## src/rtl/alu_pkg.sv

```systemverilog
// alu_pkg: types and constants shared between the ALU and its issue logic.
//   op_type_t   - 3-bit ALU operation encoding (codes 6 and 7 are undefined)
//   ALU_LAT     - number of register stages between ALU inputs and its output
//   op_is_valid - true for the defined op codes
package alu_pkg;

   typedef enum logic [2:0] {
      OpNop = 3'd0,
      OpAdd = 3'd1,
      OpSub = 3'd2,
      OpAnd = 3'd3,
      OpOr  = 3'd4,
      OpSlt = 3'd5
   } op_type_t;

   localparam int unsigned ALU_LAT = 2;

   function automatic logic op_is_valid(logic [2:0] op);
      return op <= 3'd5;
   endfunction

endpackage

```

## src/rtl/alu_rsp_fifo.sv

```systemverilog
// alu_rsp_fifo: synchronous circular-buffer FIFO for tagged ALU responses.
// DEPTH need not be a power of two; pointers wrap explicitly at DEPTH-1.
// Ports:
//   clk, rst_n  - clock, synchronous active-low reset
//   push_i      - write data_i this cycle (caller guarantees not full)
//   data_i      - entry to write
//   pop_i       - consume head this cycle (ignored when empty)
//   count_o     - current occupancy
//   head_o      - oldest entry, zero when empty
module alu_rsp_fifo #(
   parameter int unsigned DW    = 36,
   parameter int unsigned DEPTH = 4,
   localparam int unsigned CntW = $clog2(DEPTH + 1)
) (
   input  logic            clk,
   input  logic            rst_n,
   input  logic            push_i,
   input  logic [DW-1:0]   data_i,
   input  logic            pop_i,
   output logic [CntW-1:0] count_o,
   output logic [DW-1:0]   head_o
);

   localparam int unsigned PtrW = (DEPTH > 1) ? $clog2(DEPTH) : 1;

   logic [DW-1:0]   mem_q [DEPTH];
   logic [PtrW-1:0] wr_ptr_q, wr_ptr_d;
   logic [PtrW-1:0] rd_ptr_q, rd_ptr_d;
   logic [CntW-1:0] count_q, count_d;
   logic            do_pop;

   assign do_pop  = pop_i && (count_q != '0);
   assign count_o = count_q;
   assign head_o  = (count_q != '0) ? mem_q[rd_ptr_q] : '0;

   always_comb begin
      wr_ptr_d = wr_ptr_q;
      rd_ptr_d = rd_ptr_q;
      count_d  = count_q;
      if (push_i) begin
         wr_ptr_d = (wr_ptr_q == PtrW'(DEPTH - 1)) ? '0 : wr_ptr_q + PtrW'(1);
      end
      if (do_pop) begin
         rd_ptr_d = (rd_ptr_q == PtrW'(DEPTH - 1)) ? '0 : rd_ptr_q + PtrW'(1);
      end
      case ({push_i, do_pop})
         2'b10:   count_d = count_q + CntW'(1);
         2'b01:   count_d = count_q - CntW'(1);
         default: count_d = count_q;
      endcase
   end

   always_ff @(posedge clk) begin
      if (!rst_n) begin
         wr_ptr_q <= '0;
         rd_ptr_q <= '0;
         count_q  <= '0;
      end else begin
         wr_ptr_q <= wr_ptr_d;
         rd_ptr_q <= rd_ptr_d;
         count_q  <= count_d;
      end
   end

   // Storage needs no reset: head_o is masked while empty.
   always_ff @(posedge clk) begin
      if (rst_n && push_i) begin
         mem_q[wr_ptr_q] <= data_i;
      end
   end

   // The issuer's credit check must make overflow impossible.
   always_ff @(posedge clk) begin
      if (rst_n && push_i) begin
         assert (count_q != CntW'(DEPTH));
      end
   end

endmodule

```

## src/rtl/alu_issue.sv

```systemverilog
// alu_issue: initiator side of the two-stage registered ALU interface.
// Accepts tagged requests, drives the ALU, tracks its fixed latency with a
// valid/tag shift pipeline, queues results in a credit-protected FIFO and
// returns them in request order.
// Ports:
//   clk, rst_n                    - clock, synchronous active-low reset
//   req_valid/req_ready           - request handshake
//   req_op/req_a/req_b/req_tag    - request payload
//   alu_op/alu_a/alu_b            - to the ALU (NOP/0 when nothing issued)
//   alu_result                    - ALU output, ALU_LAT cycles after issue
//   rsp_valid/rsp_ready           - response handshake
//   rsp_data/rsp_tag              - response payload
//   rsp_err                       - only with ALU_ISSUE_ERR_EN: request op was 6/7
// Macro ALU_ISSUE_ERR_EN adds rsp_err and per-entry error storage.
module alu_issue
   import alu_pkg::*;
#(
   parameter int unsigned WIDTH = 32,
   parameter int unsigned TAG_W = 4,
   parameter int unsigned DEPTH = 4
) (
   input  logic             clk,
   input  logic             rst_n,
   input  logic             req_valid,
   output logic             req_ready,
   input  logic [2:0]       req_op,
   input  logic [WIDTH-1:0] req_a,
   input  logic [WIDTH-1:0] req_b,
   input  logic [TAG_W-1:0] req_tag,
   output op_type_t         alu_op,
   output logic [WIDTH-1:0] alu_a,
   output logic [WIDTH-1:0] alu_b,
   input  logic [WIDTH-1:0] alu_result,
   output logic             rsp_valid,
   input  logic             rsp_ready,
   output logic [WIDTH-1:0] rsp_data,
   output logic [TAG_W-1:0] rsp_tag
`ifdef ALU_ISSUE_ERR_EN
   ,
   output logic             rsp_err
`endif
);

   localparam int unsigned LastStg = ALU_LAT - 1;
   localparam int unsigned CntW    = $clog2(DEPTH + 1);
   localparam int unsigned OccW    = $clog2(DEPTH + ALU_LAT + 1);
`ifdef ALU_ISSUE_ERR_EN
   localparam int unsigned DW      = WIDTH + TAG_W + 1;
`else
   localparam int unsigned DW      = WIDTH + TAG_W;
`endif

   logic               accept;
   logic               op_ok;
   logic [ALU_LAT-1:0] v_q, v_d;
   logic [TAG_W-1:0]   t_q [ALU_LAT];
   logic [TAG_W-1:0]   t_d [ALU_LAT];
   logic [CntW-1:0]    fifo_count;
   logic [OccW-1:0]    occ;
   logic [DW-1:0]      push_data;
   logic [DW-1:0]      head;

   assign op_ok  = op_is_valid(req_op);
   assign accept = req_valid && req_ready;

   // Credit: everything in flight plus queued must fit in the FIFO. A pop in
   // the same cycle is deliberately not credited.
   always_comb begin
      occ = OccW'(fifo_count);
      for (int i = 0; i < ALU_LAT; i++) begin
         occ = occ + OccW'(v_q[i]);
      end
      req_ready = rst_n && (occ < OccW'(DEPTH));
   end

   always_comb begin
      alu_op = OpNop;
      alu_a  = '0;
      alu_b  = '0;
      if (accept) begin
         alu_op = op_ok ? op_type_t'(req_op) : OpNop;
         alu_a  = req_a;
         alu_b  = req_b;
      end
   end

   // Latency tracker: stage i holds the request issued i+1 edges ago.
   always_comb begin
      v_d    = v_q;
      t_d    = t_q;
      v_d[0] = accept;
      if (accept) begin
         t_d[0] = req_tag;
      end
      for (int i = 1; i < ALU_LAT; i++) begin
         v_d[i] = v_q[i-1];
         t_d[i] = t_q[i-1];
      end
   end

   always_ff @(posedge clk) begin
      if (!rst_n) begin
         v_q <= '0;
         t_q <= '{default: '0};
      end else begin
         v_q <= v_d;
         t_q <= t_d;
      end
   end

`ifdef ALU_ISSUE_ERR_EN
   logic [ALU_LAT-1:0] e_q, e_d;

   always_comb begin
      e_d    = e_q;
      e_d[0] = accept && !op_ok;
      for (int i = 1; i < ALU_LAT; i++) begin
         e_d[i] = e_q[i-1];
      end
   end

   always_ff @(posedge clk) begin
      if (!rst_n) begin
         e_q <= '0;
      end else begin
         e_q <= e_d;
      end
   end

   assign push_data = {e_q[LastStg], t_q[LastStg], alu_result};
   assign rsp_err   = head[DW-1];
`else
   assign push_data = {t_q[LastStg], alu_result};
`endif

   alu_rsp_fifo #(
      .DW    (DW),
      .DEPTH (DEPTH)
   ) u_fifo (
      .clk     (clk),
      .rst_n   (rst_n),
      .push_i  (v_q[LastStg]),
      .data_i  (push_data),
      .pop_i   (rsp_ready),
      .count_o (fifo_count),
      .head_o  (head)
   );

   assign rsp_valid = (fifo_count != '0);
   assign rsp_data  = head[WIDTH-1:0];
   assign rsp_tag   = head[WIDTH +: TAG_W];

endmodule

```

## config.mk

```make
export PLATFORM = asap7
export DESIGN_NAME = alu_issue
export DESIGN_NICKNAME = d
export VERILOG_FILES = /design/src/rtl/alu_pkg.sv /design/src/rtl/alu_rsp_fifo.sv /design/src/rtl/alu_issue.sv
export SDC_FILE = /design/constraint.sdc
export NUM_CORES = 1
export LEC_CHECK = 0
export ABC_AREA = 1
export BUFFER_PORTS_ARGS = -buffer_cell BUFx3_ASAP7_75t_R
export CAP_MARGIN = 5
export CORE_ASPECT_RATIO = 0.9
export CORE_MARGIN = 2
export CORE_UTILIZATION = 49
export CORNER = BC
export DETAILED_ROUTE_END_ITERATION = 10
export PLACE_DENSITY = 0.78
export SLEW_MARGIN = 5
export SYNTH_ARGS = -nofsm -noshare
export SYNTH_HDL_FRONTEND = slang
export SYNTH_SLANG_ARGS = --single-unit
export TNS_END_PERCENT = 50
```

## constraint.sdc

```tcl
# times in ps, capacitances in fF
create_clock -name clk -period 196 [get_ports clk]
set_input_delay 39.2 -clock clk [delete_from_list [all_inputs] [get_ports clk]]
set_output_delay 39.2 -clock clk [all_outputs]
set_load 3 [all_outputs]
```

Word level (Yosys, flattened, before mapping)
Memories as Yosys holds them, arrays and structs flattened. A register that Yosys moved wholly into a read port is not among the register bits.
Index checks and enable logic that the tools add are counted.
{ "word_totals": {"ff_bits": 17, "ramBits": 144, "inputBits": 107, "out_inout_bits": 105, "word_cells": 37, "mem_count": 1} }
{ "op_classes": {"add_sub_neg": 6, "magnitude_cmp": 2, "n_eq_ne": 4, "mux": 12, "reduce_logical": 6} }
{ "memory_table": {"columns": ["memory", "depth", "word_bits", "rd", "rd_ports_with_merged_regs", "wr", "line", "rtl"], "rows": [
  ["u_fifo.mem_q", 4, 36, 1, 1, 1, "alu_rsp_fifo.sv:26", "logic [DW-1:0] mem_q [DEPTH];"]
]} }
{ "ops": {"columns": ["cell", "n"], "rows": [
  ["$mux W32", 2],
  ["$mux W36", 1],
  ["$mux W2", 4],
  ["$add A3 B1 Y3", 2],
  ["$eq A2 B2 Y1 const B", 3],
  ["$mux W3", 2],
  ["$pmux W3 S2", 1],
  ["$add A2 B1 Y2 const B", 2],
  ["$logic_and A1 B1 Y1", 4],
  ["$add A3 B1 Y3 const B", 1],
  ["$le A3 B3 Y1 const B", 1],
  ["$lt A3 B3 Y1 const B", 1],
  ["$reduce_bool A3 Y1", 1],
  ["$sub A3 B1 Y3 const B", 1],
  ["$eq A2 B1 Y1 const B", 1],
  ["$mux W1", 2],
  ["$reduce_bool A2 Y1", 1]
]} }

Logic depth before layout (Yosys ltp)
Gate-level depths: netlist of the first run.
{ "depth": {"ltp_word": 6, "mapped_depth": 8, "mapped_depth_nobuf": 7} }

Hierarchy
From an unflattened synthesis of the first run, not the netlist that was laid out.
{ "unflattened": {"cells_unflattened": 869, "area_unflattened_um2": 114.088} }
{ "modules_own_cells": {"columns": ["module", "n_inst", "cells_each", "area_each_um2", "seq_area_each_um2"], "rows": [
  ["alu_rsp_fifo", 1, 728, 99.261, 44.615],
  ["alu_issue", 1, 141, 14.828, 2.916]
]} }

Least setup slack after synthesis of the first run
OpenSTA, ideal clock, no wires.
{ "synth_timing": {"path_type": "reg-to-output", "from": "reg u_fifo.count_q[1] (netlist: u_fifo.count_o[1])", "to": "out alu_a[0]", "arrival_time_ps": 168.7, "t_required_ps": 156.8, "setup_slack_ps": -11.9, "stages_incl_launch_ff": 7, "n_path_buf": 1, "cell_sequence": "DFFHQNx1 > AOI21x1 > AOI21x1 > INVx1 > AOI21x1 > BUFx3 > AND3x1"} }
{ "synth_via": {"elab_chain_cells": 6} }
{ "synth_rtl": {"columns": ["item", "line", "rtl"], "rows": [
  ["start, declared", "alu_rsp_fifo.sv:29", "logic [CntW-1:0] count_q, count_d;"],
  ["start signal, assigned", "alu_rsp_fifo.sv:61", "count_q <= count_d;"],
  ["$add A3 B1 Y3 (2 in a row)", "alu_issue.sv:71", "occ = occ + OccW'(v_q[i]);"],
  ["$lt A3 B3 Y1", "alu_issue.sv:73", "req_ready = rst_n && (occ < OccW'(DEPTH));"],
  ["$logic_and A1 B1 Y1", "alu_issue.sv:73", null],
  ["$logic_and A1 B1 Y1", "alu_issue.sv:64", "assign accept = req_valid && req_ready;"],
  ["$mux W32", "alu_issue.sv:80", "if (accept) begin"],
  ["end, declared", "alu_issue.sv:31", "output logic [WIDTH-1:0] alu_a,"]
]} }
Every way passes these cells.

Worst setup path in the final report of the first run
{ "layout_timing": {"from": "reg v_q[0]", "to": "out alu_op[0]"} }
{ "layout_via": {"elab_chain_cells": 6} }
{ "layout_rtl": {"columns": ["item", "line", "rtl"], "rows": [
  ["start, declared", "alu_issue.sv:55", "logic [ALU_LAT-1:0] v_q, v_d;"],
  ["start signal, assigned", "alu_issue.sv:106", "v_q <= v_d;"],
  ["$add A3 B1 Y3 (2 in a row)", "alu_issue.sv:71", null],
  ["$lt A3 B3 Y1", "alu_issue.sv:73", null],
  ["$logic_and A1 B1 Y1", "alu_issue.sv:73", null],
  ["$logic_and A1 B1 Y1", "alu_issue.sv:64", null],
  ["$mux W3", "alu_issue.sv:80", null],
  ["end, declared", "alu_issue.sv:30", "output op_type_t alu_op,"]
]} }
Every way passes these cells.

==> results of run 1 <==
==> metal layers <==
layer,vias to the layer above,GRT usage (%)
M1,3413,-
M2,4538,18.45
M3,538,15.84
M4,142,6.330
M5,0,4.003
M6,0,0
M7,-,0
==> metrics by stage <==
stage | utilization [%] | hold WS (ps)
6_report | 65.95 | 2.791
3_5_place_dp | 60.58 | 36.87
3_3_place_gp | 60.58 | 36.80
4_1_cts | 65.68 | 0.5323
5_1_grt | 65.95 | 0.2731
2_1_floorplan | - | 35.99
==> state kept, by name (all words and copies together) (netlist names), named ones only <==
signal / count
u_fifo.mem_q: 144
push_data: 4
t_d: 4
u_fifo.count_o: 3
u_fifo.rd_ptr_q: 2
u_fifo.wr_ptr_q: 2
v_q: 2
==> repair_timing <==
item / in CTS / in global routing
resized for setup: 48 / 3
pin swaps: 15 / 6
hold buffers: 35 / 5
endpoints found under the setup margin: 105 / 105
cloned: 1 / 0
setup buffers: 0 / 0
endpoints found under the hold margin: 133 / 5
==> cells in the final DEF (no fill, tap or decap), drive strengths merged <==
master   netlist  routed
AND2           4       4
OAI21          4       4
DFFHQN       163     163
CKINVDC        0       4
OR4            2       2
OA21         110     110
BUF           74     323
NOR3           1       1
AOI21         44      44
INV           26      35
NAND3          3       3
AO31           4       4
NOR2          56      56
XOR2           1       1
AO21         182     182
AND4           2       2
OR2            1       1
AND3          65      65
NAND2        118     118
==> worst reg2reg max path: stages (launching register included) <==
cell      delay (ps)
DFFHQNx1          46
BUFx3             21
NAND2x2           10
BUFx3             17
OAI21x1           11
BUFx3             19
NOR2x1            12
NAND2x1            9
AND2x2            14
OA21x2            16
==> cell families after synthesis <==
family / count (synthesis)
AOI/OAI and AO/OA: 344
xor gates and xnor gates: 1
and+or+nand+nor: 252
DFF: 163
buffers and inverters: 100
==> worst max-delay path by stage <==
stage / start / to / slack [ps] / depth (start not counted)
finish: v_q[0] / alu_op[0] / -82 / 7
global route: v_q[0] / alu_a[8] / -88 / 7
CTS: v_q[0] / alu_a[4] / -80 / 7
detailed placement: v_q[0] / alu_a[12] / -14 / 7
global placement: v_q[0] / alu_a[12] / -12 / 7
floorplan: v_q[1] / alu_a[0] / -7 / 7
==> area by class of cell <==
cell class	instances	area share, %
Timing Repair Buffer	304	20.57
Multi-Input combinational cell	597	39.69
Clock buffer	19	2.766
Inverter	26	0.8089
Clock inverter	13	1.508
Tap cell	104	2.077
Sequential cell	163	32.57
==> power groups by stage <==
stage	registers, mW	logic (mW)	clock network, mW
2_1_floorplan	1.93	1.84	0
3_3_place_gp	1.94	2.62	0
3_5_place_dp	1.94	2.63	0
4_1_cts	1.91	2.69	1.20
5_1_grt	1.92	2.79	1.24
6_report	1.90	2.67	1.19
==> impl_metrics.env, run 1 <==
export IMPL_r2r_start="u_fifo.count_o[0]"
export IMPL_p_per_area_nw_per_um2=39510
export IMPL_multi_input_area_um2=57.96
export IMPL_grt_pass1_wl_um=4212
export IMPL_drt_m2_wl_um=946
export IMPL_crit_chain="AOI21x1 -> AOI21x1 -> INVx2 -> AOI21x1 -> BUFx6f -> AND4x1 -> BUFx3"
export IMPL_power_leakage_nw=98.00
export IMPL_core_area_um2=221.4
export IMPL_dp_slack_ps=-14.15
export IMPL_drive_gt1_share_pct=45.99
export IMPL_switching_share_pct=35.51
export IMPL_routedWlPerCell_um=2.223
export IMPL_die_height_um=18.26
export IMPL_postLayoutCellArea_um2=146.0
export IMPL_start_util_pct=49.99
export IMPL_crit_required_ps=157
export IMPL_clkSlewWorstSetupHoldPaths_ps=14
export IMPL_hold_viol=0
export IMPL_m3WireLength_um=1187
export IMPL_ff2ff_path_depth=9
export IMPL_syn_area_um2=110.7
export IMPL_rsz0062_at_grt="true"
export IMPL_area_growth_syn_to_layout_pct=31.92
export IMPL_ys_types=24
export IMPL_comb_power_share_pct=46.3
export IMPL_synth_comb_area_leader="compound AO/OA/AOI/OAI gates"
export IMPL_dr_pass1_iters=4
export IMPL_port_buffers=211
export IMPL_finalSetupViolations=105
export IMPL_yosys_area_share_simple_pct=20.34
export IMPL_synth_most_common_cell="AO21x1"
export IMPL_start_kind="register"
export IMPL_nNetsFinal=1216
export IMPL_dp_cells=1153
export IMPL_rrSetupSlack_ps=12
export IMPL_crit_top_cell="AOI21x1"
export IMPL_clock_sinks=163
export IMPL_p_int_mw=3.720
export IMPL_diodes=0
export IMPL_synthTopCellsByArea="DFFHQNx1 43%, AO21x1 14%, OA21x2 10%"
export IMPL_violations="setup timing"
export IMPL_synth_top_area_cell="DFFHQNx1"
export IMPL_ff_latch_area_um2=47.56
export IMPL_io_pins=212
export IMPL_p_seq_share_pct=33.0
export IMPL_track_usage_pct=8.980
export IMPL_synth_xor_area_share_pct=0.1449
export IMPL_synthAdderAreaFrac_pct=0
export IMPL_holdCritPathClass="in2reg"
export IMPL_worst_pin_slew_ps=62.07
export IMPL_num_vias=8631
export IMPL_fp_row_count=52
export IMPL_setup_total_negative_slack_ps=-7468
export IMPL_viasPerCell=7.040
export IMPL_slew_headroom_pct=80.60
export IMPL_wirelength_um=2726
export IMPL_synthFlopType="DFFHQNx1"
export IMPL_fin_crit_sh_pct=141.8
export IMPL_min_period_ps=277.9
export IMPL_grt_pass1_vias=8085
export IMPL_grt_overflow=0
export IMPL_die_w_um=19.84
export IMPL_drt_iter0_drc=115
export IMPL_yosysWarnings=1
export IMPL_synth_cells=860
export IMPL_ir_worst_vdd_mv=19.55
export IMPL_switching_power_mw=2.049
export IMPL_cts_path_max_buffers=2
export IMPL_synth_seq_area_share_pct=42.95
export IMPL_cp_arrival_ps=239
export IMPL_hold_depth=3
export IMPL_synth_async_sr_flop_share_pct=0
export IMPL_synth_compound_area_share_pct=30.43
export IMPL_critical_path_class="reg2out"
export IMPL_cts_tree="done"
export IMPL_routed_wl_m4_um=416
export IMPL_crit_path_max_fanout=16
export IMPL_grt_max_degree=73
export IMPL_slew_viol_final=0
export IMPL_end_kind="output port"
export IMPL_clock_latency_ps=63
export IMPL_ant_nets=0
export IMPL_status="finished, violations left"
export IMPL_hpwl_um=1884
export IMPL_drc_errors=0
export IMPL_clockRootBuffer="BUFx4"
export IMPL_dpl_cell_area_um2=134.1
export IMPL_syn_avg_cell_area_um2=0.1287
export IMPL_gp_congestion=0.5982
export IMPL_htree_levels=4
export IMPL_setup_slack_ps=-81.91
export IMPL_dieArea_um2=362.2
export IMPL_cts_buffers=17
export IMPL_netlist_area_leader_share_pct=42.95
export IMPL_fill_cells=1108
export IMPL_max_freq_mhz=3598
export IMPL_max_cap_violations=0
export IMPL_fin_total_pwr_mw=5.769
export IMPL_syn_nets=967
export IMPL_routed_top_layer="M5"
export IMPL_cpLargestDelayFamily="compound AO/OA/AOI/OAI gates"
export IMPL_whs_endpoint="u_fifo.mem_q[1][28]"
export IMPL_cp_slowest_cell="DFFHQNx1"
export IMPL_ys_ff_latch=163
export IMPL_skew_ps=4.133
export IMPL_hold_path_startpoint="alu_result[28]"
export IMPL_r2r_end="u_fifo.rd_ptr_q[1]"
export IMPL_finalNonFillerCells=1226
export IMPL_synthTopCellsByCount="182 x AO21x1, 163 x DFFHQNx1, 117 x NAND2x1"
export IMPL_critPathMaxStageDelay_ps=47
export IMPL_worstPathBufferInverterCount=3
export IMPL_clockPowerShare_pct=20.7
Note: power is estimated with default switching activity, not from simulation.
==> inputs of run 2 (changes only) <==
--- a/config.mk
+++ b/config.mk
@@ -13,6 +13,8 @@
 export CORE_UTILIZATION = 49
 export CORNER = BC
 export DETAILED_ROUTE_END_ITERATION = 10
+export GPL_TIMING_DRIVEN = 0
+export HOLD_SLACK_MARGIN = 8.0
 export PLACE_DENSITY = 0.78
 export SLEW_MARGIN = 5
 export SYNTH_ARGS = -nofsm -noshare
==> impl_metrics.env, run 2 (synthesis results as in run 1) <==
export IMPL_status="finished, violations left"
export IMPL_violations="setup timing"
export IMPL_layout_common_cells="249 x BUFx3, 182 x AO21x1, 162 x DFFHQNx1"
export IMPL_setup_slack_ps=-78.55
export IMPL_num_vias=9339
export IMPL_drive_gt1_share_pct=50.29
export IMPL_clock_sinks=163
export IMPL_cts_buffers=17
export IMPL_nNetsFinal=1315
export IMPL_dieArea_um2=362.2
export IMPL_core_area_um2=221.4
export IMPL_end_kind="output port"
export IMPL_hold_depth=4
export IMPL_routedWlPerCell_um=2.351
export IMPL_cts_path_max_buffers=2
export IMPL_start_kind="register"
export IMPL_rrSetupSlack_ps=-5
export IMPL_switching_share_pct=33.86
export IMPL_crit_chain="BUFx6f -> OAI21x1 -> NAND3x1 -> AOI21x1 -> BUFx6f -> BUFx6f -> AND3x4 -> BUFx3"
export IMPL_slew_viol_final=0
export IMPL_cp_slowest_cell="DFFHQNx1"
export IMPL_crit_cells=8
export IMPL_hold_path_startpoint="alu_result[17]"
export IMPL_worstPathBufferInverterCount=4
export IMPL_drt_m2_wl_um=1052
export IMPL_m3WireLength_um=1394
export IMPL_crit_path_max_fanout=10
export IMPL_ir_worst_vdd_mv=22.73
export IMPL_fill_cells=1130
export IMPL_grt_overflow=0
export IMPL_htree_levels=4
export IMPL_grt_pass1_wl_um=4732
export IMPL_clockRootBuffer="BUFx4"
export IMPL_switching_power_mw=2.115
export IMPL_drt_iter0_drc=175
export IMPL_min_period_ps=274.6
export IMPL_r2r_end="u_fifo.count_o[0]"
export IMPL_grt_max_degree=17
export IMPL_clkSlewWorstSetupHoldPaths_ps=13
export IMPL_finalSetupViolations=107
export IMPL_ff2ff_path_depth=11
export IMPL_r2r_start="u_fifo.count_o[0]"
export IMPL_grt_pass1_vias=8869
export IMPL_crit_required_ps=157
export IMPL_power_leakage_nw=103.3
export IMPL_holdCritPathClass="in2reg"
export IMPL_hold_viol=0
export IMPL_gp_congestion=0.5881
export IMPL_setup_total_negative_slack_ps=-7804
export IMPL_worst_pin_slew_ps=47.48
export IMPL_cp_arrival_ps=235
export IMPL_viasPerCell=7.059
export IMPL_cpLargestDelayFamily="buffers and inverters"
export IMPL_dp_cells=1174
export IMPL_fp_row_count=52
export IMPL_start_util_pct=49.99
export IMPL_port_buffers=210
export IMPL_critPathMaxStageDelay_ps=39
export IMPL_wirelength_um=3111
export IMPL_drc_errors=0
export IMPL_skew_ps=3.181
export IMPL_area_growth_syn_to_layout_pct=37.50
export IMPL_routed_wl_m4_um=524
export IMPL_cts_tree="done"
export IMPL_p_seq_share_pct=30.5
export IMPL_dr_pass1_iters=4
export IMPL_whs_endpoint="u_fifo.mem_q[1][17]"
export IMPL_p_int_mw=4.131
export IMPL_io_pins=212
export IMPL_max_cap_violations=0
export IMPL_hpwl_um=2213
export IMPL_die_w_um=19.84
export IMPL_finalNonFillerCells=1323
export IMPL_clockPowerShare_pct=19.7
export IMPL_slew_headroom_pct=85.16
export IMPL_critical_path_class="reg2out"
export IMPL_track_usage_pct=10.24
export IMPL_fin_crit_sh_pct=140.1
export IMPL_die_height_um=18.26
export IMPL_largest_reg_flops=144
export IMPL_clock_latency_ps=62
export IMPL_max_freq_mhz=3642
export IMPL_top_register="u_fifo.mem_q"
export IMPL_comb_power_share_pct=49.8
export IMPL_ant_nets=0
export IMPL_rsz0062_at_grt="true"
export IMPL_diodes=0
export IMPL_crit_top_cell="BUFx6f"
export IMPL_layout_commonest_cell="BUFx3"
export IMPL_p_per_area_nw_per_um2=41050
-- run 2: cell types whose count changed in the layout (fill, tap and decap cells not counted), sizes merged --
cell / change
CKINVDC: -4
BUF: +105
INV: -4
-- run 2: stage by stage --
step                utilization, %  setup WS (ps)  power (mW)  area, um2  hold WS, ps
floorplan                        -         -7.410       3.761      112.0        35.99
global placement             60.25         -31.33       4.500      133.4        36.57
detailed placement           60.25         -31.05       4.514      133.4        36.98
CTS                          67.72         -77.69       6.059      149.9        14.41
global route                 68.74         -87.81       6.428      152.2        13.18
finish                       68.74         -78.55       6.247      152.2        16.38
-- run 2: how the worst max path moves through the flow --
stage	from	to	slack (ps)
3_5_place_dp	register	rsp_data[0]	-31
6_report	v_q[1]	alu_b[10]	-79
3_3_place_gp	register	rsp_tag[0]	-31
5_1_grt	u_fifo.count_o[0]	alu_b[4]	-88
4_1_cts	u_fifo.count_o[0]	alu_b[10]	-78
2_1_floorplan	v_q[1]	alu_a[0]	-7
-- run 2: metal layers --
layer | vias to the layer above | share of wire, % | GRT usage, %
M1 | 3609 | - | -
M5 | 2 | 4.5 | 3.404
M7 | - | 0 | 0
M4 | 143 | 17 | 6.448
M6 | 0 | 0 | 0
M3 | 717 | 45 | 19.24
M2 | 4868 | 34 | 21.34
-- run 2: timing repair --
item	4_1_cts	5_1_grt
resized for setup	90	30
pin swaps	6	15
setup buffers	23	15
cloned	7	1
endpoints found under the hold margin	140	0
hold buffers	76	0
endpoints found under the setup margin	105	217
-- run 2: worst register-to-register path, delay by kind of cell (launching register included) --
family	cells	stage delay (ps)
and+or+nand+nor	4	49
xor gates and xnor gates	1	29
AOI/OAI and AO/OA	1	19
DFF	1	36
buffers and inverters	5	67
-- run 2: power by group through the flow --
stage          clock network, mW  logic (mW)  registers [mW]
2_1_floorplan                  0        1.84            1.93
3_3_place_gp                   0        2.56            1.94
3_5_place_dp                   0        2.57            1.94
4_1_cts                     1.23        2.93            1.91
5_1_grt                     1.27        3.24            1.92
6_report                    1.23        3.11            1.91
-- run 2: layout make-up --
class                      instances  area [um2]  area share (%)
multi-input combinational        597       58.19           38.24
inverter                          26       1.327          0.8718
timing repair inverter             1     0.08748         0.05748
tap                              104       3.033           1.993
sequential                       163       47.55           31.24
timing repair buffer             329       29.26           19.23
buffer                            73       7.203           4.733
clock inverter                     4      0.3791          0.2491
clock buffer                      26       5.161           3.391
